--- config.mk ---
export PLATFORM = ihp-sg13g2
export DESIGN_NAME = register_dump_sequencer
export DESIGN_NICKNAME = d
export VERILOG_FILES = /design/src/rtl/register_file_pkg.sv /design/src/rtl/register_dump_sequencer_stream_output_register.sv /design/src/rtl/register_dump_sequencer.sv
export SDC_FILE = /design/constraint.sdc
export NUM_CORES = 1
export LEC_CHECK = 0
export CORE_MARGIN = 20
export CORE_UTILIZATION = 60
export DETAILED_ROUTE_END_ITERATION = 10
export DONT_BUFFER_PORTS = 1
export GPL_TIMING_DRIVEN = 0
export PLACE_DENSITY_LB_ADDON = 0.15
export SLEW_MARGIN = 30
export SYNTH_ARGS = -nofsm -noshare
export SYNTH_HDL_FRONTEND = slang
export SYNTH_SLANG_ARGS = --single-unit
--- constraint.sdc ---
create_clock -name Clock -period 1.08 [get_ports Clock]
set_input_delay 0.054 -clock Clock [delete_from_list [all_inputs] [get_ports Clock]]
set_output_delay 0.054 -clock Clock [all_outputs]
set_load 0.05 [all_outputs]
--- src/rtl/register_file_pkg.sv ---
// Definitions shared by the register file and its clients: default widths and
// the dump sequencer state encoding.
package register_file_pkg;

  localparam int DEFAULT_ADDRESS_WIDTH  = 6;
  localparam int DEFAULT_REGISTER_WIDTH = 16;

  typedef enum logic [1:0] {
    IDLE  = 2'd0,
    RUN   = 2'd1,
    DRAIN = 2'd2,
    DONE  = 2'd3
  } dump_state_t;

endpackage

--- src/rtl/register_dump_sequencer_stream_output_register.sv ---
// Valid/ready holding register for one output beat.
// Once loaded, a beat stays unchanged until the consumer accepts it.
module stream_output_register #(
  parameter int DataWidth    = 16,
  parameter int AddressWidth = 6
) (
  input  logic                    Clock,
  input  logic                    Reset,
  input  logic                    Load,
  input  logic [DataWidth-1:0]    LoadData,
  input  logic [AddressWidth-1:0] LoadAddress,
  input  logic                    LoadLast,
  input  logic                    OutReady,
  output logic                    OutValid,
  output logic [DataWidth-1:0]    OutData,
  output logic [AddressWidth-1:0] OutAddress,
  output logic                    OutLast,
  output logic                    SlotFree
);

  assign SlotFree = !OutValid || OutReady;

  always_ff @(posedge Clock or posedge Reset) begin
    if (Reset) begin
      OutValid   <= 1'b0;
      OutData    <= '0;
      OutAddress <= '0;
      OutLast    <= 1'b0;
    end else if (Load) begin
      OutValid   <= 1'b1;
      OutData    <= LoadData;
      OutAddress <= LoadAddress;
      OutLast    <= LoadLast;
    end else if (OutReady) begin
      OutValid   <= 1'b0;
    end
  end

endmodule

--- src/rtl/register_dump_sequencer.sv ---
// Walks a contiguous address range on the register file read port and
// streams each word out over valid/ready, with a Done pulse at the end.
//
// state | meaning
// IDLE  | waiting for Start
// RUN   | reading one word per free output slot
// DRAIN | last beat loaded, waiting for it to be accepted
// DONE  | dump finished; Done is raised on the following cycle
module register_dump_sequencer
  import register_file_pkg::*;
#(
  parameter int AddressWidth   = DEFAULT_ADDRESS_WIDTH,
  parameter int RegisterHeight = 1 << AddressWidth,
  parameter int RegisterWidth  = DEFAULT_REGISTER_WIDTH
) (
  input  logic                     Clock,
  input  logic                     Reset,
  input  logic                     Start,
  input  logic [AddressWidth-1:0]  StartAddress,
  input  logic [AddressWidth:0]    Count,
  output logic [AddressWidth-1:0]  ReadAddress,
  input  logic [RegisterWidth-1:0] ReadData,
  output logic                     OutValid,
  input  logic                     OutReady,
  output logic [RegisterWidth-1:0] OutData,
  output logic [AddressWidth-1:0]  OutAddress,
  output logic                     OutLast,
  output logic                     Busy,
  output logic                     Done
);

  localparam logic [AddressWidth-1:0] LastAddress = AddressWidth'(RegisterHeight - 1);
  localparam logic [AddressWidth:0]   OneWord     = (AddressWidth + 1)'(1);

  dump_state_t state, state_next;
  logic [AddressWidth:0]   remaining;
  logic [AddressWidth-1:0] address_next;
  logic slot_free;
  logic load_beat;
  logic latch_start;
  logic last_word;

  assign last_word    = (remaining == OneWord);
  assign address_next = (ReadAddress == LastAddress) ? '0 : ReadAddress + AddressWidth'(1);

  always_ff @(posedge Clock or posedge Reset) begin
    if (Reset) state <= IDLE;
    else       state <= state_next;
  end

  always_comb begin
    state_next = state;
    case (state)
      IDLE:    if (Start) state_next = (Count == '0) ? DONE : RUN;
      RUN:     if (slot_free && last_word) state_next = DRAIN;
      DRAIN:   if (OutReady) state_next = DONE;
      DONE:    state_next = IDLE;
      default: state_next = IDLE;
    endcase
  end

  always_comb begin
    Busy        = (state != IDLE);
    latch_start = (state == IDLE) && Start;
    load_beat   = (state == RUN) && slot_free;
  end

  always_ff @(posedge Clock or posedge Reset) begin
    if (Reset) begin
      ReadAddress <= '0;
      remaining   <= '0;
    end else if (latch_start) begin
      ReadAddress <= StartAddress;
      remaining   <= Count;
    end else if (load_beat) begin
      ReadAddress <= address_next;
      remaining   <= remaining - OneWord;
    end
  end

  // Registered so the pulse lands in the cycle after DONE, while already back in IDLE.
  always_ff @(posedge Clock or posedge Reset) begin
    if (Reset) Done <= 1'b0;
    else       Done <= (state == DONE);
  end

  stream_output_register #(
    .DataWidth   (RegisterWidth),
    .AddressWidth(AddressWidth)
  ) output_slot (
    .Clock      (Clock),
    .Reset      (Reset),
    .Load       (load_beat),
    .LoadData   (ReadData),
    .LoadAddress(ReadAddress),
    .LoadLast   (last_word),
    .OutReady   (OutReady),
    .OutValid   (OutValid),
    .OutData    (OutData),
    .OutAddress (OutAddress),
    .OutLast    (OutLast),
    .SlotFree   (slot_free)
  );

endmodule

==> impl_metrics.toml, run 1 <==
[timing]
max_freq_mhz = 951
min_period_ps = 1050
timing_hold_violations_final = 0
setup_violations = 0
rsz0062_at_grt = "true"
skew_ps = 5.43
period_share_pct = 97.4
slew_headroom_pct = 87.6
fanout_violations = 0
worstMarginPinSlew_ps = 311
fin_setup_tns_ps = 0
drv_slew = 0

[grt]
grt_pass1_vias = 1581
grt_pass1_wl_mm = 11.0
grt_antenna_before_repair = 0
grt_max_degree = 9
grt.overflow.total = 0
grtUsageTotal_pct = 7.97

[finish]
antenna_cells = 0
fin_nets = 266
fill_cells = 176
finalCoreUtilization_pct = 80.4
area_delta_synth_final_pct = 28.0
drive_gt1_share_pct = 16.5

[floorplan]
nWellTaps = 0
die_x_um = 115
num_rows = 19
core_mm2 = 0.00534
die_area_mm2 = 0.0132
initial_core_util_pct = 62.9
num_io_pins = 65
die_h_um = 115

[clock_tree]
cts_max_path_buffers = 2
cts_root_buf = "buf_4"
cts_tree = "built"
numCtsBuffers = 9
clock_latency_ps = 220
cts.sinks = 40
clkTransAtPathRegs_ps = 40
htree_levels = 3

[detailed_routing]
drt_wl_total_mm = 7.42
wl_per_cell_um = 32.1
ant_nets = 0
initialDrtViolationCount = 110
viasPerCell = 6.67
drc_errors = 0
via_count = 1540
drtPass1Iterations = 4

[worst_setup_path]
slowest_stage = "dfrbpq_2"
end_kind = "register"
critPathArrivalTime_ps = 1150
crit_path_max_fanout = 8
critPathKind = "reg -> reg"
critPathMaxStageDelay_ps = 200
critical-path-top-delay-family = "buffers and inverters"
crit_buf_inv = 4
start_kind = "register"
worstPathCellList = "buf_16 -> nand2b_2 -> nor2_2 -> buf_2 -> buf_8 -> buf_16 -> mux2_1"
crit_top_cell = "buf_16"
worstPathRequired_ps = 1180

[synthesis]
yosys_warnings = 1
syn_inst = 163
ys_seq_elements = 40
seq_area_frac_synth_pct = 58.4
synth.distinct_cells = 30
synth_nets = 196
syn-cell-area_mm2 = 0.00336
synth.avg_cell_area_um2 = 20.6

[placed_design]
place.gp.congestion = 0.514
port-buffer-count = 0
dp_hpwl_mm = 5.02

[run_status]
status = "completed"

[power_and_ir_drop]
leakage_nw = 108
power_density_mw_per_mm2 = 1460
irDropWorstVdd_mv = 6.73

[min_path]
hold_path_class = "in -> reg"

[flow_run]
maxCapViolCount = 0
-- where the power goes --
group | total (mW) | internal, mW | switching (mW)
combinational | 1.49 | 0.861 | 0.630
sequential | 4.17 | 2.92 | 1.25
clock | 0.621 | 0.305 | 0.316
total | 6.29 | 4.09 | 2.20
-- sequential cells by signal, indices dropped and copies added (netlist names) --
signal	count
state	2
remaining	7
output_slot.OutAddress	6
output_slot.OutLast	1
output_slot.OutValid	1
output_slot.OutData	16
ReadAddress	6
Done	1
-- metrics by stage --
step / setup WS, ps / instance area (µm²) / power, mW / std cells / hold WS, ps
2_1_floorplan: 70.0 / 3360 / 4.97 / 163 / 148
3_3_place_gp: -99.1 / 3360 / 5.25 / 163 / 155
3_5_place_dp: -456 / 3440 / 5.34 / 174 / 156
4_1_cts: 3.77 / 4190 / 6.19 / 221 / 8.34
5_1_grt: -22.3 / 4300 / 6.55 / 231 / 14.4
6_report: 28.3 / 4300 / 6.29 / 231 / 19.9
-- layer usage --
layer	wire length (µm)	share of wire, %	vias up	global-route usage [%]
Metal3	3160	43	54	11.8
Metal5	0	0	-	0
Metal1	-	-	755	-
Metal2	3900	53	731	20.7
Metal4	364	4.9	0	0.637
-- cells in the mapped netlist, drive strengths merged --
cell | count | area share [%]
nor2b | 4 | 1.3
dfrbpq | 40 | 58
nand2 | 13 | 2.9
o21ai | 14 | 3.8
nor4 | 3 | 1.3
buf | 5 | 3.2
and2 | 1 | 0.27
nand3b | 5 | 1.9
or2 | 2 | 0.59
a21oi | 4 | 1.1
nand2b | 4 | 1.2
inv | 8 | 1.3
a22oi | 8 | 2.6
nor2 | 9 | 2.1
nor3 | 9 | 2.4
and3 | 1 | 0.38
nand4 | 3 | 0.97
a221oi | 1 | 0.43
a21o | 1 | 0.38
mux2 | 22 | 12
nand3 | 6 | 1.6
-- cell usage in the layout (no fill, tap or decap), types with 6 or more instances in the layout --
master	synthesis	final
nor2_1	8	7
a22oi_1	8	8
dlygate4sd3_1	0	30
nand3_1	6	6
nor3_1	9	9
inv_1	8	8
dfrbpq_2	0	7
nand2_1	12	12
mux2_1	22	22
dfrbpq_1	40	33
buf_4	0	11
buf_1	1	22
o21ai_1	14	14
-- final cells by class --
class | instances | area [µm²] | share of cell area, %
plain buffers | 4 | 63.5 | 1.48
clock buffers | 9 | 131 | 3.04
inverters | 8 | 43.5 | 1.01
multi-input cells | 110 | 1270 | 29.5
repair buffers | 60 | 822 | 19.1
flip-flops and latches | 40 | 1970 | 45.9
-- tightest hold or removal path, stage by stage --
cell and delay, ps:
nor4_1 30, nand3_1 40, nand3b_1 70
-- logic make-up after synthesis --
family                 share of synthesized area, %
AND/OR/NAND/NOR                                17.0
flip-flops                                     58.4
AO/OA/AOI/OAI                                  8.26
multiplexers                                   11.9
buffers and inverters                          4.54
-- final timing paths --
check | start | endpoint | slack [ps] | cells after the start
setup / recovery | state[1]$_DFFE_PP0P_ | output_slot.OutData[14]$_DFFE_PP0P_ | 30 | 7
hold / removal | Count[6] | state[1]$_DFFE_PP0P_ | 20 | 3
setup reg to reg | state[1]$_DFFE_PP0P_ | output_slot.OutData[14]$_DFFE_PP0P_ | 30 | 7
hold reg to reg | remaining[6]$_DFFE_PP0P_ | remaining[6]$_DFFE_PP0P_ | 330 | 2
max in group asynchronous | Reset | output_slot.OutData[11]$_DFFE_PP0P_ | 410 | 4
min in group asynchronous | Reset | output_slot.OutData[7]$_DFFE_PP0P_ | 170 | 2
-- repair_timing --
| item | in CTS | in global routing |
|---|---|---|
| endpoints found under the setup margin | 34 | 26 |
| pin swaps | 2 | 4 |
| setup buffers | 10 | 11 |
| hold buffers | 30 | 0 |
| resized for setup | 19 | 4 |
| hold endpoints to repair | 30 | 0 |
Power figures use the tool's default switching activity.
==> inputs of run 2 (changes only) <==
--- a/config.mk
+++ b/config.mk
@@ -5,11 +5,13 @@
 export SDC_FILE = /design/constraint.sdc
 export NUM_CORES = 1
 export LEC_CHECK = 0
+export ABC_AREA = 1
 export CORE_MARGIN = 20
 export CORE_UTILIZATION = 60
 export DETAILED_ROUTE_END_ITERATION = 10
 export DONT_BUFFER_PORTS = 1
 export GPL_TIMING_DRIVEN = 0
+export HOLD_SLACK_MARGIN = 0.02
 export PLACE_DENSITY_LB_ADDON = 0.15
 export SLEW_MARGIN = 30
 export SYNTH_ARGS = -nofsm -noshare
==> run 2 against run 1 <==
Compared with the run above: synthesized cell count is 13% higher; first-iteration DRC count is 15% lower; cell count is 5.2% higher; total power is 13% higher; via count is 1.4% lower; core utilization is 0.25 points lower; routed wire length is 0.65% higher; critical path depth is 2 lower; maximum frequency is 0.80% higher; critical endpoint is now ReadAddress[4]$_DFFE_PP0P_; largest cell class unchanged; largest power group unchanged.
==> impl_metrics.toml, run 2 <==
[run_status]
status = "completed"

[timing]
slew_headroom_pct = 88.1
skew_ps = 7.14
max_freq_mhz = 958
period_share_pct = 96.6
fanout_violations = 0
min_period_ps = 1040
setup_violations = 0
drv_slew = 0
worstMarginPinSlew_ps = 298
timing_hold_violations_final = 0

[grt]
grt.overflow.total = 0
grtUsageTotal_pct = 7.76
grt_pass1_vias = 1512
metal4_usage_pct = 0
grt_max_degree = 9
grt_pass1_wl_mm = 11.2
use_metal2_pct = 20.6
busiest_layer = "Metal2"
grt_antenna_before_repair = 0
use_metal3_pct = 11.6

[clock_tree]
numCtsBuffers = 9
clock_latency_ps = 230
cts_root_buf = "buf_4"
cts_max_path_buffers = 2
cts.sinks = 40
cts_tree = "built"
htree_levels = 3
clkTransAtPathRegs_ps = 50

[synthesis]
ys_top_cells_by_count = "dfrbpq_1, nand2_1, nor2_1, inv_1, mux2_1"
yosysMostFrequentCell = "dfrbpq_1"
synth.distinct_cells = 22
seq_area_frac_synth_pct = 57.3
synthTopCellsByArea = "dfrbpq_1, mux2_1, nand2_1"
synth.avg_cell_area_um2 = 18.6
synthFlopType = "dfrbpq_1"
syn-cell-area_mm2 = 0.00342
yosysTopAreaCell = "dfrbpq_1"
ys_seq_elements = 40
synth.top_cell.area_share_pct = 57.3
yosys_warnings = 1
synth_nets = 217
syn_inst = 184

[finish]
drive_gt1_share_pct = 15.2
largest_reg_flops = 16
fin_cells = 243
antenna_cells = 0
top_register = "output_slot.OutData"
reg_top3 = "output_slot.OutData: 16 flops, remaining: 7 flops"
area_delta_synth_final_pct = 26.1
layout_common_cells = "dfrbpq_1, nand2_1, dlygate4sd3_1"
fill_cells = 191
fin_nets = 278
final_common_cell = "dfrbpq_1"

[floorplan]
num_io_pins = 65
die_h_um = 116
nWellTaps = 0
initial_core_util_pct = 63.6
core_mm2 = 0.00538
num_rows = 19
die_x_um = 116
die_area_mm2 = 0.0133

[min_path]
worstHoldStart = "StartAddress[5]"
hold_end = "ReadAddress[5]$_DFFE_PP0P_"
hold_path_class = "in -> reg"
whs_path_depth = 4

[worst_setup_path]
end_kind = "async pin"
critical-path-top-delay-family = "buffers and inverters"
crit_path_max_fanout = 8
rrSetupSlack_ps = 40
slowest_stage = "dlygate4sd3_1"
crit_buf_inv = 5
r2r_start = "output_slot.OutValid$_DFFE_PP0P_"
reg2reg_to = "output_slot.OutData[7]$_DFFE_PP0P_"
start_kind = "input pin"
worstPathCellList = "dlygate4sd3_1 -> inv_1 -> buf_1 -> buf_1 -> buf_1"
critPathKind = "in -> async"
critPathMaxStageDelay_ps = 360
critPathArrivalTime_ps = 1090
worstPathRequired_ps = 1120
crit_top_cell = "buf_1"
reg2reg_depth = 7

[detailed_routing]
via_count = 1518
wl_per_cell_um = 30.7
ant_nets = 0
drtPass1Iterations = 4
drt_wl_total_mm = 7.47
initialDrtViolationCount = 93
drc_errors = 0
viasPerCell = 6.25

[placed_design]
place.gp.congestion = 0.529
dp_hpwl_mm = 5.27
port-buffer-count = 0
dpl.cell_count = 196

[power_and_ir_drop]
irDropWorstVdd_mv = 8.78
power_density_mw_per_mm2 = 1650
power.total_mw = 7.11
leakage_nw = 109

[flow_run]
maxCapViolCount = 0
-- run 2: cell types whose count changed after synthesis, moves of 2 or more --
cell / before / now
o21ai_1: 14 / 9
nor4_1: 2 / 0
nor3_1: 9 / 1
inv_4: 0 / 2
nor2_2: 1 / 3
nor2b_2: 2 / 0
nand2_1: 12 / 32
xnor2_1: 0 / 3
a21oi_1: 4 / 6
mux2_1: 22 / 17
inv_1: 8 / 18
nand3_1: 6 / 13
nand3b_1: 5 / 1
nor2_1: 8 / 19
-- run 2: how the worst max path moves through the flow --
stage	slack, ps	endpoint	from	depth (start not counted)
2_1_floorplan	120	Done$_DFF_PP0_	Reset	1
3_3_place_gp	-90	ReadAddress[2]$_DFFE_PP0P_	Reset	1
3_5_place_dp	-490	output_slot.OutData[2]$_DFFE_PP0P_	output_slot.OutValid$_DFFE_PP0P_	8
4_1_cts	5	output_slot.OutData[2]$_DFFE_PP0P_	output_slot.OutValid$_DFFE_PP0P_	8
5_1_grt	-4	ReadAddress[5]$_DFFE_PP0P_	ReadAddress[1]$_DFFE_PP0P_	6
6_report	40	ReadAddress[4]$_DFFE_PP0P_	Reset	5
-- run 2: repair_timing --
item / CTS / global route
hold buffers: 30 / 0
setup buffers: 1 / 7
endpoints found under the hold margin: 30 / 0
setup endpoints to repair: 33 / 25
gates resized for setup: 17 / 8
pin swaps: 1 / 5
-- run 2: logic make-up after synthesis --
group                     synth area share [%]
muxes                                     9.02
DFF                                       57.3
and+or+nand+nor                           18.4
xor gates and xnor gates                  1.27
AOI/OAI and AO/OA                         6.20
buffers and inverters                     7.80
-- run 2: per-stage QoR --
stage	util (%)	TNS [ps]	instance area, µm²	setup slack [ps]	hold WS (ps)
floorplan	-	0	3420	122	179
CTS	77.9	0	4190	4.98	31.7
global route	80.2	-7.46	4310	-4.47	52.8
global placement	63.6	-3280	3420	-87.6	185
finish	80.2	0	4310	36.7	64.5
detailed placement	65.2	-7950	3510	-490	184
-- run 2: worst min-delay path, cell delays in order --
cell	delay, ps
nand2_1	50
nand2_1	50
nor2_1	40
nand2_1	40
-- run 2: layout make-up --
class                      count  area, µm²  share of cell area [%]
buffer                         5        147                    3.41
clock buffer                   9        131                    3.03
inverter                      20        122                    2.82
multi-input combinational    119       1200                    27.8
sequential                    40       1970                    45.7
timing repair buffer          50        744                    17.2
-- run 2: routing by layer --
layer   up-vias  wire [µm]
Metal1      760          -
Metal2      724       4170
Metal3       34       3070
Metal4        0        223
Metal5        -          0
-- run 2: power breakdown --
group | switching, mW | internal [mW] | total [mW]
Combinational | 0.949 | 1.16 | 2.11
Clock | 0.322 | 0.305 | 0.627
Sequential | 1.32 | 3.06 | 4.38
==> inputs of run 3 (changes only) <==
==> constraint.sdc (replaced) <==
create_clock -name Clock -period 1.2 [get_ports Clock]
set_input_delay 0.06 -clock Clock [delete_from_list [all_inputs] [get_ports Clock]]
set_output_delay 0.06 -clock Clock [all_outputs]
set_load 0.05 [all_outputs]
==> run 3 against run 2 <==
Compared with the run above: first-iteration DRC count grew 23%; via count shrank 2.7%; final area decreased by 3.3%; clock power fell by 12%; total power down 13%; clock skew is 4.1 ps lower; largest cell class unchanged; highest routed layer unchanged.
==> impl_metrics.toml, run 3 (synthesis gave the netlist of run 2 again) <==
[detailed_routing]
drtPass1Iterations = 4
via_count = 1477
drc_errors = 0
ant_nets = 0
initialDrtViolationCount = 114
drt_wl_total_mm = 7.33
viasPerCell = 6.29
wl_per_cell_um = 31.2

[timing]
skew_ps = 3.00
drv_slew = 0
period_share_pct = 94.9
rsz0062_at_grt = "false"
worstMarginPinSlew_ps = 292
slew_headroom_pct = 88.4
max_freq_mhz = 878
min_period_ps = 1140
setup_ws_ps = 61.4
fanout_violations = 0
setup_violations = 0
timing_hold_violations_final = 0

[finish]
fin_nets = 270
top_register = "output_slot.OutData"
layout_common_cells = "dfrbpq_1, nand2_1, dlygate4sd3_1"
area_delta_synth_final_pct = 22.0
multi_input_area_mm2 = 0.00120
final_common_cell = "dfrbpq_1"
ff_latch_area_mm2 = 0.00197
largest_reg_flops = 16
reg_top3 = "output_slot.OutData: 16 flops, remaining: 7 flops"
final_design_area_no_fill_mm2 = 0.00417
drive_gt1_share_pct = 14.5
fin_cells = 235
antenna_cells = 0
fill_cells = 205

[worst_setup_path]
worstPathRequired_ps = 1300
crit_path_max_fanout = 8
start_kind = "register"
critPathArrivalTime_ps = 1240
critPathMaxStageDelay_ps = 250
crit_buf_inv = 5
worstPathCellList = "inv_1 -> nor2_2 -> nor2_2 -> buf_8 -> buf_8 -> buf_16 -> buf_4 -> mux2_1"
critical-path-top-delay-family = "buffers and inverters"
slowest_stage = "dfrbpq_2"
critPathKind = "reg -> reg"
end_kind = "register"

[clock_tree]
cts_tree = "built"
cts.sinks = 40
cts_root_buf = "buf_4"
clock_latency_ps = 220
htree_levels = 3
cts_max_path_buffers = 2
numCtsBuffers = 9
cts_setup_buffers = 0
clkTransAtPathRegs_ps = 40

[floorplan]
initial_core_util_pct = 63.6
num_rows = 19
die_area_mm2 = 0.0133
die_h_um = 116
core_mm2 = 0.00538
die_x_um = 116
num_io_pins = 65
nWellTaps = 0

[placed_design]
port-buffer-count = 0
dp_slack_ps = -370
place.gp.congestion = 0.529
dpl.cell_count = 196
dp_hpwl_mm = 5.27
placed_area_mm2 = 0.00351

[grt]
grtUsageTotal_pct = 7.89
grt_pass1_vias = 1494
grt_pass1_wl_mm = 11.3
grt_antenna_before_repair = 0
grt_max_degree = 9
grt.overflow.total = 0

[min_path]
hold_path_class = "in -> reg"

[flow_run]
maxCapViolCount = 0

[power_and_ir_drop]
power_density_mw_per_mm2 = 1480
leakage_nw = 112
irDropWorstVdd_mv = 11.1
power.total_mw = 6.18

[run_status]
status = "completed"
[run 3: changes by cell type in the layout (fill, tap and decap cells not counted), sizes merged]
cell | previous run | this run
buf | 34 | 26
[run 3: what timing repair did]
action,in CTS,in global routing
pin swaps,0,1
resized for setup,7,8
setup endpoints to repair,29,21
hold buffers,30,0
endpoints found under the hold margin,30,0
[run 3: area by class of cell]
class	count	area share (%)
flip-flops and latches	40	47.2
multi-input cells	119	28.7
repair buffers	42	14.5
plain buffers	5	3.52
clock buffers	9	3.13
inverters	20	2.87
[run 3: through the flow]
step | hold slack (ps) | setup TNS [ps] | utilization, %
final | 52.3 | 0 | 77.6
after global routing | 40.2 | 0 | 77.6
after CTS | 37.8 | -0.931 | 77.1
after detailed placement | 190 | -4150 | 65.2
after global placement | 191 | 0 | 63.6
after floorplan | 185 | 0 | -
[run 3: power by group]
| part | internal, mW | switching [mW] |
|---|---|---|
| Combinational | 0.890 | 0.804 |
| Clock | 0.274 | 0.279 |
| Sequential | 2.75 | 1.18 |
[run 3: worst paths after layout]
kind	from	cells after the start	slack (ps)	to
worst max-delay path	output_slot.OutValid$_DFFE_PP0P_	8	60	output_slot.OutData[2]$_DFFE_PP0P_
max in group asynchronous	Reset	5	170	ReadAddress[4]$_DFFE_PP0P_
worst min register to register	remaining[2]$_DFFE_PP0P_	2	330	remaining[2]$_DFFE_PP0P_
worst min-delay path	StartAddress[5]	4	50	ReadAddress[5]$_DFFE_PP0P_
worst max register to register	output_slot.OutValid$_DFFE_PP0P_	8	60	output_slot.OutData[2]$_DFFE_PP0P_
min in group asynchronous	Reset	2	370	output_slot.OutData[5]$_DFFE_PP0P_
[run 3: worst reg2reg max path, delay by kind of cell, from the launching register on]
| family | cells | stage delay [ps] |
|---|---|---|
| and+or+nand+nor | 2 | 140 |
| DFF | 1 | 250 |
| buffers and inverters | 5 | 450 |
| muxes | 1 | 170 |
[run 3: routing by layer]
layer / vias to the layer above / routed length (µm) / track usage (%)
Metal5: - / 0 / 0
Metal4: 0 / 154 / 0
Metal3: 39 / 2980 / 11.6
Metal2: 695 / 4190 / 21.2
Metal1: 743 / - / -
